--- src/rtl/tl_periph_router_if.sv ---
`default_nettype none
// ============================================================================
// Module      : tl_periph_router_if
// Description : TileLink-UH single-beat A/D channel bundle.
// Revision    : 1.0 - initial release
// ============================================================================
interface tl_periph_router_if #(
    parameter int TL_RS = 4,
    parameter int AW    = 32
) ();
    logic [2:0]       a_opcode;
    logic [2:0]       a_param;
    logic [3:0]       a_size;
    logic [TL_RS-1:0] a_source;
    logic [AW-1:0]    a_address;
    logic [3:0]       a_mask;
    logic [31:0]      a_data;
    logic             a_valid;
    logic             a_ready;

    logic [2:0]       d_opcode;
    logic [1:0]       d_param;
    logic [3:0]       d_size;
    logic [TL_RS-1:0] d_source;
    logic             d_denied;
    logic [31:0]      d_data;
    logic             d_corrupt;
    logic             d_valid;
    logic             d_ready;

    modport master (
        output a_opcode, a_param, a_size, a_source, a_address, a_mask, a_data, a_valid,
        input  a_ready,
        input  d_opcode, d_param, d_size, d_source, d_denied, d_data, d_corrupt, d_valid,
        output d_ready
    );

    modport slave (
        input  a_opcode, a_param, a_size, a_source, a_address, a_mask, a_data, a_valid,
        output a_ready,
        output d_opcode, d_param, d_size, d_source, d_denied, d_data, d_corrupt, d_valid,
        input  d_ready
    );
endinterface
`default_nettype wire

--- src/rtl/tl_periph_router.sv ---
`default_nettype none
// ============================================================================
// Module      : tl_periph_router
// Description : 1:2 TileLink-UH address router with in-order route FIFO and
//               internal denied responder for undecoded/oversized requests.
// Revision    : 1.0 - initial release
// ============================================================================
module tl_periph_router #(
    parameter int          TL_RS   = 4,
    parameter logic [31:0] S0_BASE = 32'h0200_0000,
    parameter logic [31:0] S0_MASK = 32'hFFFF_0000,
    parameter logic [31:0] S1_BASE = 32'h0C00_0000,
    parameter logic [31:0] S1_MASK = 32'hFC00_0000,
    parameter int          DEPTH   = 4
) (
    input wire                 tlr_clock_i,
    input wire                 tlr_reset_ni,
    tl_periph_router_if.slave  m,
    tl_periph_router_if.master s0,
    tl_periph_router_if.master s1
);

    localparam int               c_PTR_W     = $clog2(DEPTH);
    localparam logic [c_PTR_W:0] c_FULL_CNT  = DEPTH[c_PTR_W:0];
    localparam logic [1:0]       c_PORT_S0   = 2'd0;
    localparam logic [1:0]       c_PORT_S1   = 2'd1;
    localparam logic [1:0]       c_PORT_ERR  = 2'd2;
    localparam logic [2:0]       c_OP_GET    = 3'd4;
    localparam logic [2:0]       c_D_ACK     = 3'd0;
    localparam logic [2:0]       c_D_ACKDATA = 3'd1;

    logic [1:0]       r_port   [DEPTH];
    logic [2:0]       r_opcode [DEPTH];
    logic [3:0]       r_size   [DEPTH];
    logic [TL_RS-1:0] r_source [DEPTH];
    logic [c_PTR_W-1:0] r_wptr;
    logic [c_PTR_W-1:0] r_rptr;
    logic [c_PTR_W:0]   r_count;

    logic       w_full, w_empty;
    logic       w_hit0, w_hit1, w_size_ok, w_sel0, w_sel1;
    logic [1:0] w_sel_port;
    logic       w_a_ready, w_d_valid, w_push, w_pop;
    logic [1:0] w_head_port;
    logic       w_head_get;

    assign w_full  = (r_count == c_FULL_CNT);
    assign w_empty = (r_count == '0);

    // hit0 has priority; oversized accesses are denied even on a decode hit
    assign w_hit0     = ((m.a_address & S0_MASK) == S0_BASE);
    assign w_hit1     = ((m.a_address & S1_MASK) == S1_BASE);
    assign w_size_ok  = (m.a_size <= 4'd2);
    assign w_sel0     = w_hit0 & w_size_ok;
    assign w_sel1     = !w_hit0 & w_hit1 & w_size_ok;
    assign w_sel_port = w_sel0 ? c_PORT_S0 : (w_sel1 ? c_PORT_S1 : c_PORT_ERR);

    assign w_a_ready = !w_full & (w_sel0 ? s0.a_ready : (w_sel1 ? s1.a_ready : 1'b1));
    assign m.a_ready = w_a_ready;
    assign w_push    = m.a_valid & w_a_ready;

    assign s0.a_valid   = m.a_valid & w_sel0 & !w_full;
    assign s0.a_opcode  = m.a_opcode;
    assign s0.a_param   = m.a_param;
    assign s0.a_size    = m.a_size;
    assign s0.a_source  = m.a_source;
    assign s0.a_address = m.a_address[15:0];
    assign s0.a_mask    = m.a_mask;
    assign s0.a_data    = m.a_data;

    assign s1.a_valid   = m.a_valid & w_sel1 & !w_full;
    assign s1.a_opcode  = m.a_opcode;
    assign s1.a_param   = m.a_param;
    assign s1.a_size    = m.a_size;
    assign s1.a_source  = m.a_source;
    assign s1.a_address = m.a_address;
    assign s1.a_mask    = m.a_mask;
    assign s1.a_data    = m.a_data;

    assign w_head_port = r_port[r_rptr];
    assign w_head_get  = (r_opcode[r_rptr] == c_OP_GET);

    // The slave not at the FIFO head keeps d_ready low so its beat waits its turn
    always_comb begin
        w_d_valid   = 1'b0;
        m.d_opcode  = 3'd0;
        m.d_param   = 2'd0;
        m.d_size    = 4'd0;
        m.d_source  = '0;
        m.d_denied  = 1'b0;
        m.d_data    = 32'd0;
        m.d_corrupt = 1'b0;
        s0.d_ready  = 1'b0;
        s1.d_ready  = 1'b0;
        if (!w_empty) begin
            unique case (w_head_port)
                c_PORT_S0: begin
                    w_d_valid   = s0.d_valid;
                    m.d_opcode  = s0.d_opcode;
                    m.d_param   = s0.d_param;
                    m.d_size    = s0.d_size;
                    m.d_source  = s0.d_source;
                    m.d_denied  = s0.d_denied;
                    m.d_data    = s0.d_data;
                    m.d_corrupt = s0.d_corrupt;
                    s0.d_ready  = m.d_ready;
                end
                c_PORT_S1: begin
                    w_d_valid   = s1.d_valid;
                    m.d_opcode  = s1.d_opcode;
                    m.d_param   = s1.d_param;
                    m.d_size    = s1.d_size;
                    m.d_source  = s1.d_source;
                    m.d_denied  = s1.d_denied;
                    m.d_data    = s1.d_data;
                    m.d_corrupt = s1.d_corrupt;
                    s1.d_ready  = m.d_ready;
                end
                default: begin
                    w_d_valid   = 1'b1;
                    m.d_opcode  = w_head_get ? c_D_ACKDATA : c_D_ACK;
                    m.d_size    = r_size[r_rptr];
                    m.d_source  = r_source[r_rptr];
                    m.d_denied  = 1'b1;
                    m.d_corrupt = w_head_get;
                end
            endcase
        end
    end

    assign m.d_valid = w_d_valid;
    assign w_pop     = w_d_valid & m.d_ready;

    always_ff @(posedge tlr_clock_i) begin
        if (!tlr_reset_ni) begin
            r_wptr  <= '0;
            r_rptr  <= '0;
            r_count <= '0;
        end else begin
            if (w_push) r_wptr <= r_wptr + 1'b1;
            if (w_pop)  r_rptr <= r_rptr + 1'b1;
            unique case ({w_push, w_pop})
                2'b10:   r_count <= r_count + 1'b1;
                2'b01:   r_count <= r_count - 1'b1;
                default: r_count <= r_count;
            endcase
        end
    end

    always_ff @(posedge tlr_clock_i) begin
        if (w_push) begin
            r_port[r_wptr]   <= w_sel_port;
            r_opcode[r_wptr] <= m.a_opcode;
            r_size[r_wptr]   <= m.a_size;
            r_source[r_wptr] <= m.a_source;
        end
    end

endmodule
`default_nettype wire

--- src/flat_wrapper.sv ---
// flat-port wrapper written by rule: the top's interface ports become plain ports
module tl_periph_router_flat 
#(
    parameter int          TL_RS   = 4,
    parameter logic [31:0] S0_BASE = 32'h0200_0000,
    parameter logic [31:0] S0_MASK = 32'hFFFF_0000,
    parameter logic [31:0] S1_BASE = 32'h0C00_0000,
    parameter logic [31:0] S1_MASK = 32'hFC00_0000,
    parameter int          DEPTH   = 4
)
  (tlr_clock_i, tlr_reset_ni, m_a_opcode, m_a_param, m_a_size, m_a_source, m_a_address, m_a_mask, m_a_data, m_a_valid, m_a_ready, m_d_opcode, m_d_param, m_d_size, m_d_source, m_d_denied, m_d_data, m_d_corrupt, m_d_valid, m_d_ready, s0_a_opcode, s0_a_param, s0_a_size, s0_a_source, s0_a_address, s0_a_mask, s0_a_data, s0_a_valid, s0_a_ready, s0_d_opcode, s0_d_param, s0_d_size, s0_d_source, s0_d_denied, s0_d_data, s0_d_corrupt, s0_d_valid, s0_d_ready, s1_a_opcode, s1_a_param, s1_a_size, s1_a_source, s1_a_address, s1_a_mask, s1_a_data, s1_a_valid, s1_a_ready, s1_d_opcode, s1_d_param, s1_d_size, s1_d_source, s1_d_denied, s1_d_data, s1_d_corrupt, s1_d_valid, s1_d_ready);
  tl_periph_router_if #(.TL_RS(TL_RS), .AW(32)) m_i ();
  tl_periph_router_if #(.TL_RS(TL_RS), .AW(16)) s0_i ();
  tl_periph_router_if #(.TL_RS(TL_RS), .AW(32)) s1_i ();
  input wire tlr_clock_i;
  input wire tlr_reset_ni;
  input wire logic [$bits(m_i.a_opcode)-1:0] m_a_opcode;
  input wire logic [$bits(m_i.a_param)-1:0] m_a_param;
  input wire logic [$bits(m_i.a_size)-1:0] m_a_size;
  input wire logic [$bits(m_i.a_source)-1:0] m_a_source;
  input wire logic [$bits(m_i.a_address)-1:0] m_a_address;
  input wire logic [$bits(m_i.a_mask)-1:0] m_a_mask;
  input wire logic [$bits(m_i.a_data)-1:0] m_a_data;
  input wire logic [$bits(m_i.a_valid)-1:0] m_a_valid;
  output wire logic [$bits(m_i.a_ready)-1:0] m_a_ready;
  output wire logic [$bits(m_i.d_opcode)-1:0] m_d_opcode;
  output wire logic [$bits(m_i.d_param)-1:0] m_d_param;
  output wire logic [$bits(m_i.d_size)-1:0] m_d_size;
  output wire logic [$bits(m_i.d_source)-1:0] m_d_source;
  output wire logic [$bits(m_i.d_denied)-1:0] m_d_denied;
  output wire logic [$bits(m_i.d_data)-1:0] m_d_data;
  output wire logic [$bits(m_i.d_corrupt)-1:0] m_d_corrupt;
  output wire logic [$bits(m_i.d_valid)-1:0] m_d_valid;
  input wire logic [$bits(m_i.d_ready)-1:0] m_d_ready;
  output wire logic [$bits(s0_i.a_opcode)-1:0] s0_a_opcode;
  output wire logic [$bits(s0_i.a_param)-1:0] s0_a_param;
  output wire logic [$bits(s0_i.a_size)-1:0] s0_a_size;
  output wire logic [$bits(s0_i.a_source)-1:0] s0_a_source;
  output wire logic [$bits(s0_i.a_address)-1:0] s0_a_address;
  output wire logic [$bits(s0_i.a_mask)-1:0] s0_a_mask;
  output wire logic [$bits(s0_i.a_data)-1:0] s0_a_data;
  output wire logic [$bits(s0_i.a_valid)-1:0] s0_a_valid;
  input wire logic [$bits(s0_i.a_ready)-1:0] s0_a_ready;
  input wire logic [$bits(s0_i.d_opcode)-1:0] s0_d_opcode;
  input wire logic [$bits(s0_i.d_param)-1:0] s0_d_param;
  input wire logic [$bits(s0_i.d_size)-1:0] s0_d_size;
  input wire logic [$bits(s0_i.d_source)-1:0] s0_d_source;
  input wire logic [$bits(s0_i.d_denied)-1:0] s0_d_denied;
  input wire logic [$bits(s0_i.d_data)-1:0] s0_d_data;
  input wire logic [$bits(s0_i.d_corrupt)-1:0] s0_d_corrupt;
  input wire logic [$bits(s0_i.d_valid)-1:0] s0_d_valid;
  output wire logic [$bits(s0_i.d_ready)-1:0] s0_d_ready;
  output wire logic [$bits(s1_i.a_opcode)-1:0] s1_a_opcode;
  output wire logic [$bits(s1_i.a_param)-1:0] s1_a_param;
  output wire logic [$bits(s1_i.a_size)-1:0] s1_a_size;
  output wire logic [$bits(s1_i.a_source)-1:0] s1_a_source;
  output wire logic [$bits(s1_i.a_address)-1:0] s1_a_address;
  output wire logic [$bits(s1_i.a_mask)-1:0] s1_a_mask;
  output wire logic [$bits(s1_i.a_data)-1:0] s1_a_data;
  output wire logic [$bits(s1_i.a_valid)-1:0] s1_a_valid;
  input wire logic [$bits(s1_i.a_ready)-1:0] s1_a_ready;
  input wire logic [$bits(s1_i.d_opcode)-1:0] s1_d_opcode;
  input wire logic [$bits(s1_i.d_param)-1:0] s1_d_param;
  input wire logic [$bits(s1_i.d_size)-1:0] s1_d_size;
  input wire logic [$bits(s1_i.d_source)-1:0] s1_d_source;
  input wire logic [$bits(s1_i.d_denied)-1:0] s1_d_denied;
  input wire logic [$bits(s1_i.d_data)-1:0] s1_d_data;
  input wire logic [$bits(s1_i.d_corrupt)-1:0] s1_d_corrupt;
  input wire logic [$bits(s1_i.d_valid)-1:0] s1_d_valid;
  output wire logic [$bits(s1_i.d_ready)-1:0] s1_d_ready;
  assign m_i.a_opcode = m_a_opcode;
  assign m_i.a_param = m_a_param;
  assign m_i.a_size = m_a_size;
  assign m_i.a_source = m_a_source;
  assign m_i.a_address = m_a_address;
  assign m_i.a_mask = m_a_mask;
  assign m_i.a_data = m_a_data;
  assign m_i.a_valid = m_a_valid;
  assign m_a_ready = m_i.a_ready;
  assign m_d_opcode = m_i.d_opcode;
  assign m_d_param = m_i.d_param;
  assign m_d_size = m_i.d_size;
  assign m_d_source = m_i.d_source;
  assign m_d_denied = m_i.d_denied;
  assign m_d_data = m_i.d_data;
  assign m_d_corrupt = m_i.d_corrupt;
  assign m_d_valid = m_i.d_valid;
  assign m_i.d_ready = m_d_ready;
  assign s0_a_opcode = s0_i.a_opcode;
  assign s0_a_param = s0_i.a_param;
  assign s0_a_size = s0_i.a_size;
  assign s0_a_source = s0_i.a_source;
  assign s0_a_address = s0_i.a_address;
  assign s0_a_mask = s0_i.a_mask;
  assign s0_a_data = s0_i.a_data;
  assign s0_a_valid = s0_i.a_valid;
  assign s0_i.a_ready = s0_a_ready;
  assign s0_i.d_opcode = s0_d_opcode;
  assign s0_i.d_param = s0_d_param;
  assign s0_i.d_size = s0_d_size;
  assign s0_i.d_source = s0_d_source;
  assign s0_i.d_denied = s0_d_denied;
  assign s0_i.d_data = s0_d_data;
  assign s0_i.d_corrupt = s0_d_corrupt;
  assign s0_i.d_valid = s0_d_valid;
  assign s0_d_ready = s0_i.d_ready;
  assign s1_a_opcode = s1_i.a_opcode;
  assign s1_a_param = s1_i.a_param;
  assign s1_a_size = s1_i.a_size;
  assign s1_a_source = s1_i.a_source;
  assign s1_a_address = s1_i.a_address;
  assign s1_a_mask = s1_i.a_mask;
  assign s1_a_data = s1_i.a_data;
  assign s1_a_valid = s1_i.a_valid;
  assign s1_i.a_ready = s1_a_ready;
  assign s1_i.d_opcode = s1_d_opcode;
  assign s1_i.d_param = s1_d_param;
  assign s1_i.d_size = s1_d_size;
  assign s1_i.d_source = s1_d_source;
  assign s1_i.d_denied = s1_d_denied;
  assign s1_i.d_data = s1_d_data;
  assign s1_i.d_corrupt = s1_d_corrupt;
  assign s1_i.d_valid = s1_d_valid;
  assign s1_d_ready = s1_i.d_ready;
  tl_periph_router #(.TL_RS(TL_RS), .S0_BASE(S0_BASE), .S0_MASK(S0_MASK), .S1_BASE(S1_BASE), .S1_MASK(S1_MASK), .DEPTH(DEPTH)) u_core (.tlr_clock_i(tlr_clock_i), .tlr_reset_ni(tlr_reset_ni), .m(m_i), .s0(s0_i), .s1(s1_i));
endmodule
--- config.mk ---
export PLATFORM = asap7
export DESIGN_NAME = tl_periph_router_flat
export DESIGN_NICKNAME = d
export VERILOG_FILES = /design/src/rtl/tl_periph_router_if.sv /design/src/rtl/tl_periph_router.sv /design/src/flat_wrapper.sv
export SDC_FILE = /design/constraint.sdc
export NUM_CORES = 1
export LEC_CHECK = 0
export ABC_AREA = 1
export BUFFER_PORTS_ARGS = -buffer_cell BUFx2_ASAP7_75t_R
export CAP_MARGIN = 20
export CORE_UTILIZATION = 46
export CORNER = WC
export CTS_BUF_LIST = BUFx8_ASAP7_75t_R
export CTS_CLUSTER_DIAMETER = 50
export CTS_CLUSTER_SIZE = 28
export DETAILED_ROUTE_END_ITERATION = 6
export PLACE_DENSITY = 0.87
export SLEW_MARGIN = 25
export SYNTH_ARGS = -nofsm -noshare
export SYNTH_HDL_FRONTEND = slang
export SYNTH_SLANG_ARGS = --single-unit
--- constraint.sdc ---
# times in ps, capacitances in fF
create_clock -name tlr_clock_i -period 790 [get_ports tlr_clock_i]
set_input_delay 39.5 -clock tlr_clock_i [delete_from_list [all_inputs] [get_ports tlr_clock_i]]
set_output_delay 39.5 -clock tlr_clock_i [all_outputs]
set_load 3 [all_outputs]
# Word-level counts from Yosys, hierarchy flattened

Memory sizes are Yosys's and may differ from the RTL's. A register that Yosys moved wholly into a read port is not among the register bits.
Index checks and enable logic that the tools add are counted.

Output and inout port bits: 201
Memories: 4
Register bits after elaboration: 7
RAM bits: 52

$lt $le $gt $ge: 1
Reduce and logical (&&, ||, !) cells: 5
Bitwise operators: 10
Equal/unequal tests: 7
Mux-type cells: 36
Add/subtract/negate cells: 4

Memories:

| memory          | depth | bits a word | rd ports | clocked after Yosys merged registers in | write ports | RTL line               | RTL |
|---|---|---|---|---|---|---|---|
| u_core.r_size   | 4     | 4           | 1        | 1                                       | 1           | tl_periph_router.sv:34 | `logic [3:0] r_size [DEPTH];` |
| u_core.r_source | 4     | 4           | 1        | 1                                       | 1           | tl_periph_router.sv:35 | `logic [TL_RS-1:0] r_source [DEPTH];` |
| u_core.r_opcode | 4     | 3           | 1        | 1                                       | 1           | tl_periph_router.sv:33 | `logic [2:0] r_opcode [DEPTH];` |
| u_core.r_port   | 4     | 2           | 1        | 1                                       | 1           | tl_periph_router.sv:32 | `logic [1:0] r_port [DEPTH];` |

Operators by type and width:

| cell                                                            | number |
|---|---|
| one-hot mux 32 bit (2 select lines)                             | 1 |
| 2-to-1 mux 32 bit                                               | 1 |
| 2-to-1 mux 2 bit                                                | 11 |
| == test 16 x 10 -> 1 bit (second input constant)                | 1 |
| one-hot mux 4 bit (2 select lines)                              | 2 |
| 2-to-1 mux 1 bit                                                | 12 |
| one-hot mux 3 bit (2 select lines)                              | 2 |
| bitwise AND 1 bit                                               | 10 |
| 2-to-1 mux 4 bit                                                | 2 |
| == test 3 bit (second input constant)                           | 2 |
| == test 6 x 2 -> 1 bit (second input constant)                  | 1 |
| one-hot mux 1 bit (2 select lines)                              | 3 |
| adder 2 x 1 -> 2 bit (second input constant)                    | 2 |
| == test 2 x 1 -> 1 bit (second input constant)                  | 2 |
| less-or-equal comparator 4 x 2 -> 1 bit (second input constant) | 1 |
| one-hot mux 2 bit (2 select lines)                              | 1 |
| adder 3 x 1 -> 3 bit (second input constant)                    | 1 |
| logical NOT 3 bit                                               | 1 |
| 2-to-1 mux 3 bit                                                | 1 |
| subtractor 3 x 1 -> 3 bit (second input constant)               | 1 |
| == test 2 bit (second input constant)                           | 1 |
| logical NOT 1 bit                                               | 2 |
| logical NOT 2 bit                                               | 1 |
| nonzero test 2 bit                                              | 1 |

# Logic depth before layout (Yosys ltp)

Gate-level depths: netlist of the first run.

Word-level depth: 10
Depth in mapped cells: 13
Depth with buffers taken out: 12

# Worst setup path before layout of the first run

OpenSTA, ideal clock, no wires.

Path kind: flip-flop to output port
From: register (tool-made name)
To: output port m_d_data[24]
Setup slack: 299.6 ps
Cell stages (with the launch flop): 11
Arrival: 450.9 ps
Data required time: 750.5 ps
Buffers on the path: 3
Cells stage by stage: DFFHQNx1 -> INVx2 -> BUFx3 -> NOR2x1 -> NOR2x1 -> NOR2x1 -> NOR2x1 -> BUFx2 -> BUFx2 -> AO22x1 -> AND2x2

RTL lines:

| what      | RTL line           | RTL |
|---|---|---|
| to (decl) | flat_wrapper.sv:31 | `output wire logic [$bits(m_i.d_data)-1:0] m_d_data;` |

==> reports/summary.txt, run 1 <==
CP endpoint kind -> output port
Top cell type's share of synthesized area -> 0.2618
Die W -> 14.15 microns
Largest net degree at the start of global routing -> 46
Syn avg cell area -> 0.1105 sq um
Synth warnings -> 1
Leakage -> 929.7 nW
Core area -> 143.7 sq um
Final nets -> 854
TNS Setup -> 0 ps
Ratio of cells with drive above 1 in the final layout -> 0.5022
Post-Layout Cell Count -> 763
Critical Path Source Type -> flip-flop
Vias in the first global route -> 4945
# H-tree levels -> 3
Area contributors post-synth -> DFFHQNx1 (26%), BUFx2 (18%), NOR2x1 (8.6%)
Pwr Density -> 5016 nW/um^2
Register area -> 17.79 sq um
Gp weighted congestion -> 0.5994
Netlist cell types -> 32
Final Cycle Share -> 0.8631
Post-Syn Instances -> 615
GRT Total Usage -> 0.09583
CTS tree -> built
Placed Cells -> 747
Dominant synthesized flop cell -> DFFHQNx1
Commonest non-fill, non-tap cells in the layout -> BUFx2 (224), NOR2x1 (67), DFFHQNx1 (61), AO21x1 (49)
Worst hold path class -> input port to flip-flop
DR WL M4 -> 242 microns
Minimum clock period -> 681.9 ps
Arrival time of the worst setup path -> 642 ps
Max-Cap Viols -> 0
Clock root cell -> BUFx8
Rows -> 44
Max Slew Vio Count -> 0
Worst-Margin Slew -> 213.7 ps
Post-synthesis sequential area ratio -> 0.2618
Mapped cell area -> 67.94 sq um
Fill count -> 780
Top layer used by detailed routing -> M6
Die area -> 200.3 sq um
Worst-case clock buffer depth -> 2
Synth Register Bits -> 61
Area growth syn-to-layout -> 10.21%
Final hold vios -> 0
M3 wire length -> 645 microns
Slew headroom -> 0.3320
Post-CTS setup buffers -> 0
WHS Path Cells -> 2
Area leader, netlist -> DFFHQNx1
CTS hold repair buffers -> 0
PostCTS Resize Cnt -> 0
Area of the multi-input gates -> 34.98 sq um
Drt initial violations -> 96
Ant diodes -> 0
Commonest non-fill, non-tap cell in the layout -> BUFx2
DR WL/cell -> 2.147 microns
Peak Freq -> 1.467 GHz
Synth Net Count -> 799
R2R depth -> 10
WL M2 -> 531 microns
DR vias/cell -> 6.748
Fraction of registers with async set/reset -> 0
Gr ovfl total -> 0
Layout Skew -> 3.439 ps
Global-route wire length before repair -> 2.399 mm
Via count -> 5149
# setup viols final -> 0
Drc violations -> 0
Number of port buffers -> 219
IO Pins -> 385
Status -> complete, no violations
HPWL after DPL -> 1.324 mm
Initial core utilization -> 0.4728
Num CTS Buffers -> 9
CP max FO -> 45
RSZ-0062 raised after global routing -> false
Max VDD drop -> 1303 uV
Final wirelength -> 1.638 mm
Die height -> 14.15 microns
Antenna viol nets, final -> 0
Clock Latency Late Sink -> 75 ps
DR pass1 iterations -> 4
Clk slew on worst S/H paths -> 21 ps
Worst Path Required -> 751 ps
Clock sinks -> 61
Setup CP Type -> flip-flop to output port
-- sequential cells by signal (all words and copies together) (netlist names), named ones only --
register,flops
u_core.r_opcode,12
u_core.r_size,16
u_core.r_rptr,2
u_core.r_count,3
u_core.r_source,16
u_core.r_port,8
u_core.r_wptr,2
-- layer usage --
metal | track usage | vias to the layer above
M5 | 0.04960 | 76
M7 | 0 | -
M2 | 0.1862 | 2465
M4 | 0.05740 | 211
M6 | 0.02816 | 0
M3 | 0.1666 | 394
M1 | - | 2003
-- final cells by class --
class / count / share of cell area
clock buffer: 9 / 0.02103
clock inverter: 7 / 0.005452
inverter: 27 / 0.01655
multi-input combinational: 347 / 0.4671
sequential: 61 / 0.2375
tap: 88 / 0.03427
timing repair buffer: 224 / 0.2181
-- report_power, final --
group,switching [mW],total [mW],internal (mW)
combinational,0.0876,0.175,0.0870
clock,0.0266,0.0587,0.0320
sequential,0.0201,0.142,0.121
total,0.134,0.376,0.240
-- worst max-delay path, cell delays in order (launching register included) --
cell and delay (ps):
DFFHQNx1 85, INVx2 70, NOR2x1 53, NOR2x1 28, NOR2x1 29, NOR2x1 36, BUFx2 110, AO22x1 68
OA21x2 33, BUFx2 35
-- through the flow --
step | setup slack (ps) | instance area [sq um] | util | power, mW | hold slack [ps]
3_5_place_dp | 200.3 | 72.90 | 0.5073 | 0.3194 | 79.09
4_1_cts | 116.5 | 74.88 | 0.5211 | 0.3770 | 7.789
2_1_floorplan | 299.6 | 67.94 | - | 0.3022 | 52.22
5_1_grt | 83.53 | 74.88 | 0.5211 | 0.3890 | 7.211
6_report | 108.1 | 74.88 | 0.5211 | 0.3756 | 8.056
3_3_place_gp | 206.7 | 72.90 | 0.5073 | 0.3177 | 79.09
-- synth_stat cells (2+ instances only) --
library cell / number
AND2x2: 44
AO22x1: 44
OR3x1: 5
OAI22x1: 2
OR4x1: 3
INVx1: 25
AO21x1: 49
BUFx2: 171
NOR2x1: 67
OA21x2: 26
AND3x1: 12
NOR2x2: 3
NAND3x1: 6
BUFx12f: 3
AOI21x1: 15
NAND2x1: 31
NAND2x2: 4
BUFx4f: 3
AND4x1: 2
DFFHQNx1: 61
OAI21x1: 9
AO21x2: 19
AOI22x1: 2
-- path summary, 6_finish.rpt --
path / start / endpoint / slack (ps)
worst max-delay path: flip-flop / m_d_source[2] / 108
worst min-delay path: m_a_source[3] / u_core.r_source[0][3]$_DFFE_PP_ / 8
worst max register to register: flip-flop / u_core.r_count[2]$_SDFFE_PN0P_ / 211
worst min register to register: u_core.r_rptr[1]$_SDFFE_PN0P_ / flip-flop / 99
-- kinds of logic after synthesis --
logic type | count (synthesis) | share of synthesized area
buffers and inverters | 207 | 0.2234
AND/OR/NAND/NOR | 180 | 0.2468
AO/OA/AOI/OAI | 167 | 0.2680
flip-flops | 61 | 0.2618
(Power assumes the default switching activity.)
==> run 2: changes to the inputs <==
--- a/config.mk
+++ b/config.mk
@@ -14,7 +14,7 @@
 export CTS_CLUSTER_DIAMETER = 50
 export CTS_CLUSTER_SIZE = 28
 export DETAILED_ROUTE_END_ITERATION = 6
-export PLACE_DENSITY = 0.87
+export PLACE_DENSITY = 0.95
 export SLEW_MARGIN = 25
 export SYNTH_ARGS = -nofsm -noshare
 export SYNTH_HDL_FRONTEND = slang
==> constraint.sdc (replaced) <==
# times in ps, capacitances in fF
create_clock -name tlr_clock_i -period 790 [get_ports tlr_clock_i]
set_input_delay 79 -clock tlr_clock_i [delete_from_list [all_inputs] [get_ports tlr_clock_i]]
set_output_delay 79 -clock tlr_clock_i [all_outputs]
set_load 3 [all_outputs]
==> reports/summary.txt, run 2 (synthesized netlist as in run 1, its figures left out) <==
CTS tree -> built (unchanged)
Gr ovfl total -> 0 (unchanged)
Worst Path Required -> 711 ps (was 751 ps)
Commonest non-fill, non-tap cells in the layout -> BUFx2 (222), NOR2x1 (67), DFFHQNx1 (61), AO21x1 (49) (was BUFx2 (224), NOR2x1 (67), DFFHQNx1 (61), AO21x1 (49))
Worst Path Buf+Inv -> 3 (unchanged)
Final wirelength -> 1.694 mm (was 1.638 mm)
Peak Freq -> 1.433 GHz (was 1.467 GHz)
Minimum clock period -> 697.9 ps (was 681.9 ps)
Via count -> 5228 (was 5149)
Rows -> 44 (unchanged)
CTS hold repair buffers -> 0 (unchanged)
Die area -> 200.3 sq um (unchanged)
Worst path cell trace -> BUFx2 -> OAI21x1 -> NOR2x1 -> NOR2x1 -> NOR2x1 -> BUFx2 -> AO22x1 -> AND2x2 -> BUFx2 (was INVx2 -> NOR2x1 -> NOR2x1 -> NOR2x1 -> NOR2x1 -> BUFx2 -> AO22x1 -> OA21x2 -> BUFx2)
Largest net degree at the start of global routing -> 49 (was 46)
Ratio of cells with drive above 1 in the final layout -> 0.5037 (was 0.5022)
Fill count -> 692 (was 780)
DR vias/cell -> 6.852 (was 6.748)
PostCTS Resize Cnt -> 0 (unchanged)
DR WL/cell -> 2.220 microns (was 2.147 microns)
Largest regs -> u_core.r_size (16), u_core.r_source (16), u_core.r_opcode (12) (unchanged)
HPWL after DPL -> 1.372 mm (was 1.324 mm)
Final Cycle Share -> 0.8834 (was 0.8631)
Vias in the first global route -> 4888 (was 4945)
CP endpoint kind -> output port (unchanged)
Arrival time of the worst setup path -> 619 ps (was 642 ps)
Slew headroom -> 0.3404 (was 0.3320)
Post-CTS setup buffers -> 0 (unchanged)
Hold Slack -> 49.73 ps (was 8.056 ps)
Commonest non-fill, non-tap cell in the layout -> BUFx2 (unchanged)
Gp weighted congestion -> 0.5887 (was 0.5994)
Clock power frac -> 0.160 (was 0.156)
Max Slew Vio Count -> 0 (unchanged)
Switching Fraction -> 0.3548 (was 0.3575)
Antenna viol nets, final -> 0 (unchanged)
DR pass1 iterations -> 3 (was 4)
Final hold vios -> 0 (unchanged)
Die height -> 14.15 microns (unchanged)
Sw power -> 0.1360 mW (was 0.1343 mW)
Cell family with most CP delay -> buffers and inverters (unchanged)
Die W -> 14.15 microns (unchanged)
Drt initial violations -> 141 (was 96)
Internal power -> 0.2463 mW (was 0.2404 mW)
Clk slew on worst S/H paths -> 21 ps (about the same)
Final nets -> 855 (was 854)
Status -> complete, no violations (unchanged)
Max-Cap Viols -> 0 (unchanged)
# setup viols final -> 0 (unchanged)
Ant diodes -> 0 (unchanged)
GRT Total Usage -> 0.09877 (was 0.09583)
Number of port buffers -> 219 (unchanged)
Global-route wire length before repair -> 2.470 mm (was 2.399 mm)
Drc violations -> 0 (unchanged)
Critical Path Source Type -> flip-flop (unchanged)
TNS Setup -> 0 ps (unchanged)
Pwr Density -> 5091 nW/um^2 (was 5016 nW/um^2)
Largest stage delay, worst path -> 105 ps (was 110 ps)
Worst-case clock buffer depth -> 2 (unchanged)
Worst-Margin Slew -> 211.1 ps (was 213.7 ps)
RSZ-0062 raised after global routing -> false (unchanged)
# H-tree levels -> 3 (unchanged)
Max VDD drop -> 1428 uV (was 1303 uV)
Initial core utilization -> 0.4728 (unchanged)
IO Pins -> 385 (unchanged)
Area of the multi-input gates -> 34.98 sq um (unchanged)
Num CTS Buffers -> 9 (unchanged)
Flop pwr share -> 0.369 (was 0.377)
Clock sinks -> 61 (unchanged)
Area growth syn-to-layout -> 10.79% (was 10.21%)
Core area -> 143.7 sq um (unchanged)
Setup CP Type -> flip-flop to output port (unchanged)
Leakage -> 940.2 nW (was 929.7 nW)
Comb pwr share -> 0.471 (was 0.467)
CP max FO -> 45 (unchanged)
Clock root cell -> BUFx8 (unchanged)
CP max stage cell -> BUFx2 (unchanged)
Worst hold path class -> input port to flip-flop (unchanged)
Clock Latency Late Sink -> 74 ps (was 75 ps)
Register area -> 17.79 sq um (unchanged)
Layout Skew -> 4.301 ps (was 3.439 ps)
[run 2: cell count changes in the layout (fill, tap and decap cells not counted)]
| cell | before | now |
|---|---|---|
| BUFx10 | 0 | 1 |
| BUFx2 | 224 | 222 |
| BUFx3 | 0 | 1 |
| BUFx6f | 0 | 1 |
| BUFx8 | 9 | 10 |
| INVx1 | 26 | 25 |
| INVx2 | 5 | 3 |
| INVx4 | 0 | 1 |
[run 2: power by group through the flow]
stage	Clock (mW)	Sequential, mW	Combinational [mW]
detailed placement	0	0.143	0.177
global placement	0	0.143	0.174
CTS	0.0612	0.141	0.177
floorplan	0	0.141	0.161
global route	0.0639	0.143	0.190
finish	0.0612	0.141	0.181
[run 2: metal layers]
layer	routed length (microns)	part of all wire	global-route usage
M7	0	0	0
M6	54	0.032	0.03340
M5	151	0.089	0.04645
M4	272	0.16	0.04612
M3	685	0.40	0.1765
M2	530	0.31	0.1997
[run 2: worst paths after layout]
path	startpoint	to	slack, ps	cells after the start
worst max register to register	flip-flop	u_core.r_count[2]$_SDFFE_PN0P_	219	10
worst max-delay path	flip-flop	m_d_data[30]	92	9
worst min-delay path	m_a_opcode[1]	u_core.r_opcode[2][1]$_DFFE_PP_	50	2
worst min register to register	u_core.r_size[1][2]$_DFFE_PP_	u_core.r_size[1][2]$_DFFE_PP_	98	2
[run 2: final cells by class]
cell class,count,area share
multi-input combinational,347,0.4647
sequential,61,0.2363
inverter,27,0.01646
tap,88,0.03409
clock buffer,10,0.02324
timing repair buffer,225,0.2208
clock inverter,5,0.004455
[run 2: through the flow]
step	setup WS [ps]	cell area [sq um]	utilization	std cells	power, mW
final	92.13	75.28	0.5238	763	0.3833
after global routing	61.17	75.28	0.5238	763	0.3971
after global placement	171.9	72.84	0.5069	746	0.3177
after floorplan	260.1	67.94	-	615	0.3022
after CTS	91.04	74.93	0.5214	761	0.3800
after detailed placement	166.3	72.84	0.5069	746	0.3201
==> run 3: changes to the inputs <==
--- a/config.mk
+++ b/config.mk
@@ -8,13 +8,14 @@
 export ABC_AREA = 1
 export BUFFER_PORTS_ARGS = -buffer_cell BUFx2_ASAP7_75t_R
 export CAP_MARGIN = 20
-export CORE_UTILIZATION = 46
+export CORE_UTILIZATION = 35
 export CORNER = WC
 export CTS_BUF_LIST = BUFx8_ASAP7_75t_R
 export CTS_CLUSTER_DIAMETER = 50
 export CTS_CLUSTER_SIZE = 28
 export DETAILED_ROUTE_END_ITERATION = 6
-export PLACE_DENSITY = 0.95
+export GPL_ROUTABILITY_DRIVEN = 0
+export PLACE_DENSITY = 0.78
 export SLEW_MARGIN = 25
 export SYNTH_ARGS = -nofsm -noshare
 export SYNTH_HDL_FRONTEND = slang
==> constraint.sdc (replaced) <==
# times in ps, capacitances in fF
create_clock -name tlr_clock_i -period 790 [get_ports tlr_clock_i]
set_input_delay 0 -clock tlr_clock_i [delete_from_list [all_inputs] [get_ports tlr_clock_i]]
set_output_delay 0 -clock tlr_clock_i [all_outputs]
set_load 3 [all_outputs]
==> reports/summary.txt, run 3 (synthesized netlist as in run 1, its figures left out) <==
RSZ-0062 raised after global routing -> false (unchanged)
Commonest non-fill, non-tap cell in the layout -> BUFx2 (unchanged)
Placed Area -> 73.59 sq um (was 72.84 sq um)
Ant diodes -> 0 (unchanged)
Area growth syn-to-layout -> 14.63% (was 10.79%)
Slew headroom -> 0.3116 (was 0.3404)
Ratio of cells with drive above 1 in the final layout -> 0.5249 (was 0.5037)
Via count -> 5207 (was 5228)
Post-CTS setup buffers -> 0 (unchanged)
CP max FO -> 41 (was 45)
Clk slew on worst S/H paths -> 22 ps (was 21 ps)
Worst Path Required -> 790 ps (was 711 ps)
Die W -> 15.93 microns (was 14.15 microns)
IO Pins -> 385 (unchanged)
Num CTS Buffers -> 9 (unchanged)
Final Core Density -> 0.4076 (was 0.5238)
Pwr Density -> 4999 nW/um^2 (was 5091 nW/um^2)
Number of port buffers -> 219 (unchanged)
Core area -> 191.1 sq um (was 143.7 sq um)
Clock root cell -> BUFx8 (unchanged)
CTS tree -> built (unchanged)
Status -> complete, no violations (unchanged)
Final wirelength -> 1.659 mm (was 1.694 mm)
Minimum clock period -> 643.2 ps (was 697.9 ps)
Area of the multi-input gates -> 34.98 sq um (unchanged)
Gr ovfl total -> 0 (unchanged)
Drc violations -> 0 (unchanged)
Leakage -> 969.9 nW (was 940.2 nW)
WL M2 -> 587 microns (was 530 microns)
GRT Total Usage -> 0.07550 (was 0.09877)
Max VDD drop -> 1542 uV (was 1428 uV)
Die height -> 15.93 microns (was 14.15 microns)
Die area -> 253.8 sq um (was 200.3 sq um)
Clock Latency Late Sink -> 75 ps (was 74 ps)
Max Slew Vio Count -> 0 (unchanged)
Fill count -> 964 (was 692)
Clock sinks -> 61 (unchanged)
Critical Path Source Type -> flip-flop (unchanged)
Antenna viol nets, final -> 0 (unchanged)
M3 wire length -> 605 microns (was 685 microns)
Drt initial violations -> 85 (was 141)
Final nets -> 882 (was 855)
Vias in the first global route -> 4833 (was 4888)
# H-tree levels -> 3 (unchanged)
Largest regs -> u_core.r_size (16), u_core.r_source (16), u_core.r_opcode (12) (unchanged)
Max-Cap Viols -> 0 (unchanged)
DR pass1 iterations -> 3 (unchanged)
Layout Skew -> 4.124 ps (was 4.301 ps)
Hold Slack -> 0.06631 ps (was 49.73 ps)
Final Cycle Share -> 0.8142 (was 0.8834)
DR WL M4 -> 261 microns (was 272 microns)
Worst hold path class -> input port to output port (was input port to flip-flop)
Global-route wire length before repair -> 2.411 mm (was 2.470 mm)
Register area -> 17.79 sq um (unchanged)
Largest net degree at the start of global routing -> 48 (was 49)
Post-route cell area -> 77.89 sq um (was 75.28 sq um)
Commonest non-fill, non-tap cells in the layout -> BUFx2 (250), NOR2x1 (67), DFFHQNx1 (61), AO21x1 (49) (was BUFx2 (222), NOR2x1 (67), DFFHQNx1 (61), AO21x1 (49))
DR vias/cell -> 6.468 (was 6.852)
Tot Pwr -> 0.3894 mW (was 0.3833 mW)
Initial core utilization -> 0.3555 (was 0.4728)
Worst-case clock buffer depth -> 2 (unchanged)
TNS Setup -> 0 ps (unchanged)
PostCTS Resize Cnt -> 0 (unchanged)
CP endpoint kind -> output port (unchanged)
DR WL/cell -> 2.061 microns (was 2.220 microns)
Worst-Margin Slew -> 220.3 ps (was 211.1 ps)
Peak Freq -> 1.555 GHz (was 1.433 GHz)
Arrival time of the worst setup path -> 643 ps (was 619 ps)
Final hold vios -> 0 (unchanged)
# setup viols final -> 0 (unchanged)
Setup CP Type -> flip-flop to output port (unchanged)
Rows -> 51 (was 44)
HPWL after DPL -> 1.298 mm (was 1.372 mm)
run 3: cell count changes in the layout (fill, tap and decap cells not counted), sizes merged:
cell	before	now
BUF	235	263
run 3: cell type report:
cell class | instances | area share
multi-input cells | 347 | 0.4491
repair buffers | 252 | 0.2385
flip-flops and latches | 61 | 0.2284
well taps | 102 | 0.03819
clock buffers | 11 | 0.02471
inverters | 27 | 0.01591
clock inverters | 5 | 0.005241
run 3: metal layers:
metal | part of all wire | up-vias | global-route usage
M1 | - | 2059 | -
M5 | 0.086 | 89 | 0.02572
M4 | 0.16 | 194 | 0.04560
M2 | 0.35 | 2493 | 0.1650
M7 | 0 | - | 0
M3 | 0.36 | 370 | 0.1219
M6 | 0.037 | 2 | 0.02910
run 3: path summary, 6_finish.rpt:
check / startpoint / endpoint / slack (ps) / cells past startpoint
max: flip-flop / m_d_data[1] / 147 / 9
min: m_a_data[12] / s0_a_data[12] / 0.07 / 0
min reg2reg: u_core.r_rptr[1]$_SDFFE_PN0P_ / flip-flop / 97 / 2
max reg2reg: flip-flop / u_core.r_count[2]$_SDFFE_PN0P_ / 230 / 10
run 3: repair_timing:
item                                    CTS  global route
hold buffers                             26             1
endpoints found under the hold margin    53             1
endpoints found under the setup margin    0             0
run 3: report_power, final:
group	internal [mW]	switching, mW
clock	0.0390	0.0284
sequential	0.121	0.0197
combinational	0.0912	0.0887
run 3: critical path, cell delays in order (launching register included):
cell and delay (ps):
DFFHQNx1 85, BUFx2 86, OAI21x1 40, NOR2x1 25, NOR2x1 26, NOR2x1 56, BUFx2 111, AO22x1 59
AND2x2 32, BUFx2 36
run 3: through the flow:
stage / instances / setup WS [ps]
after floorplan: 615 / 306.3
after global placement: 760 / 224.5
after detailed placement: 762 / 224.8
after CTS: 804 / 143.4
after global routing: 805 / 110.7
final: 805 / 146.8
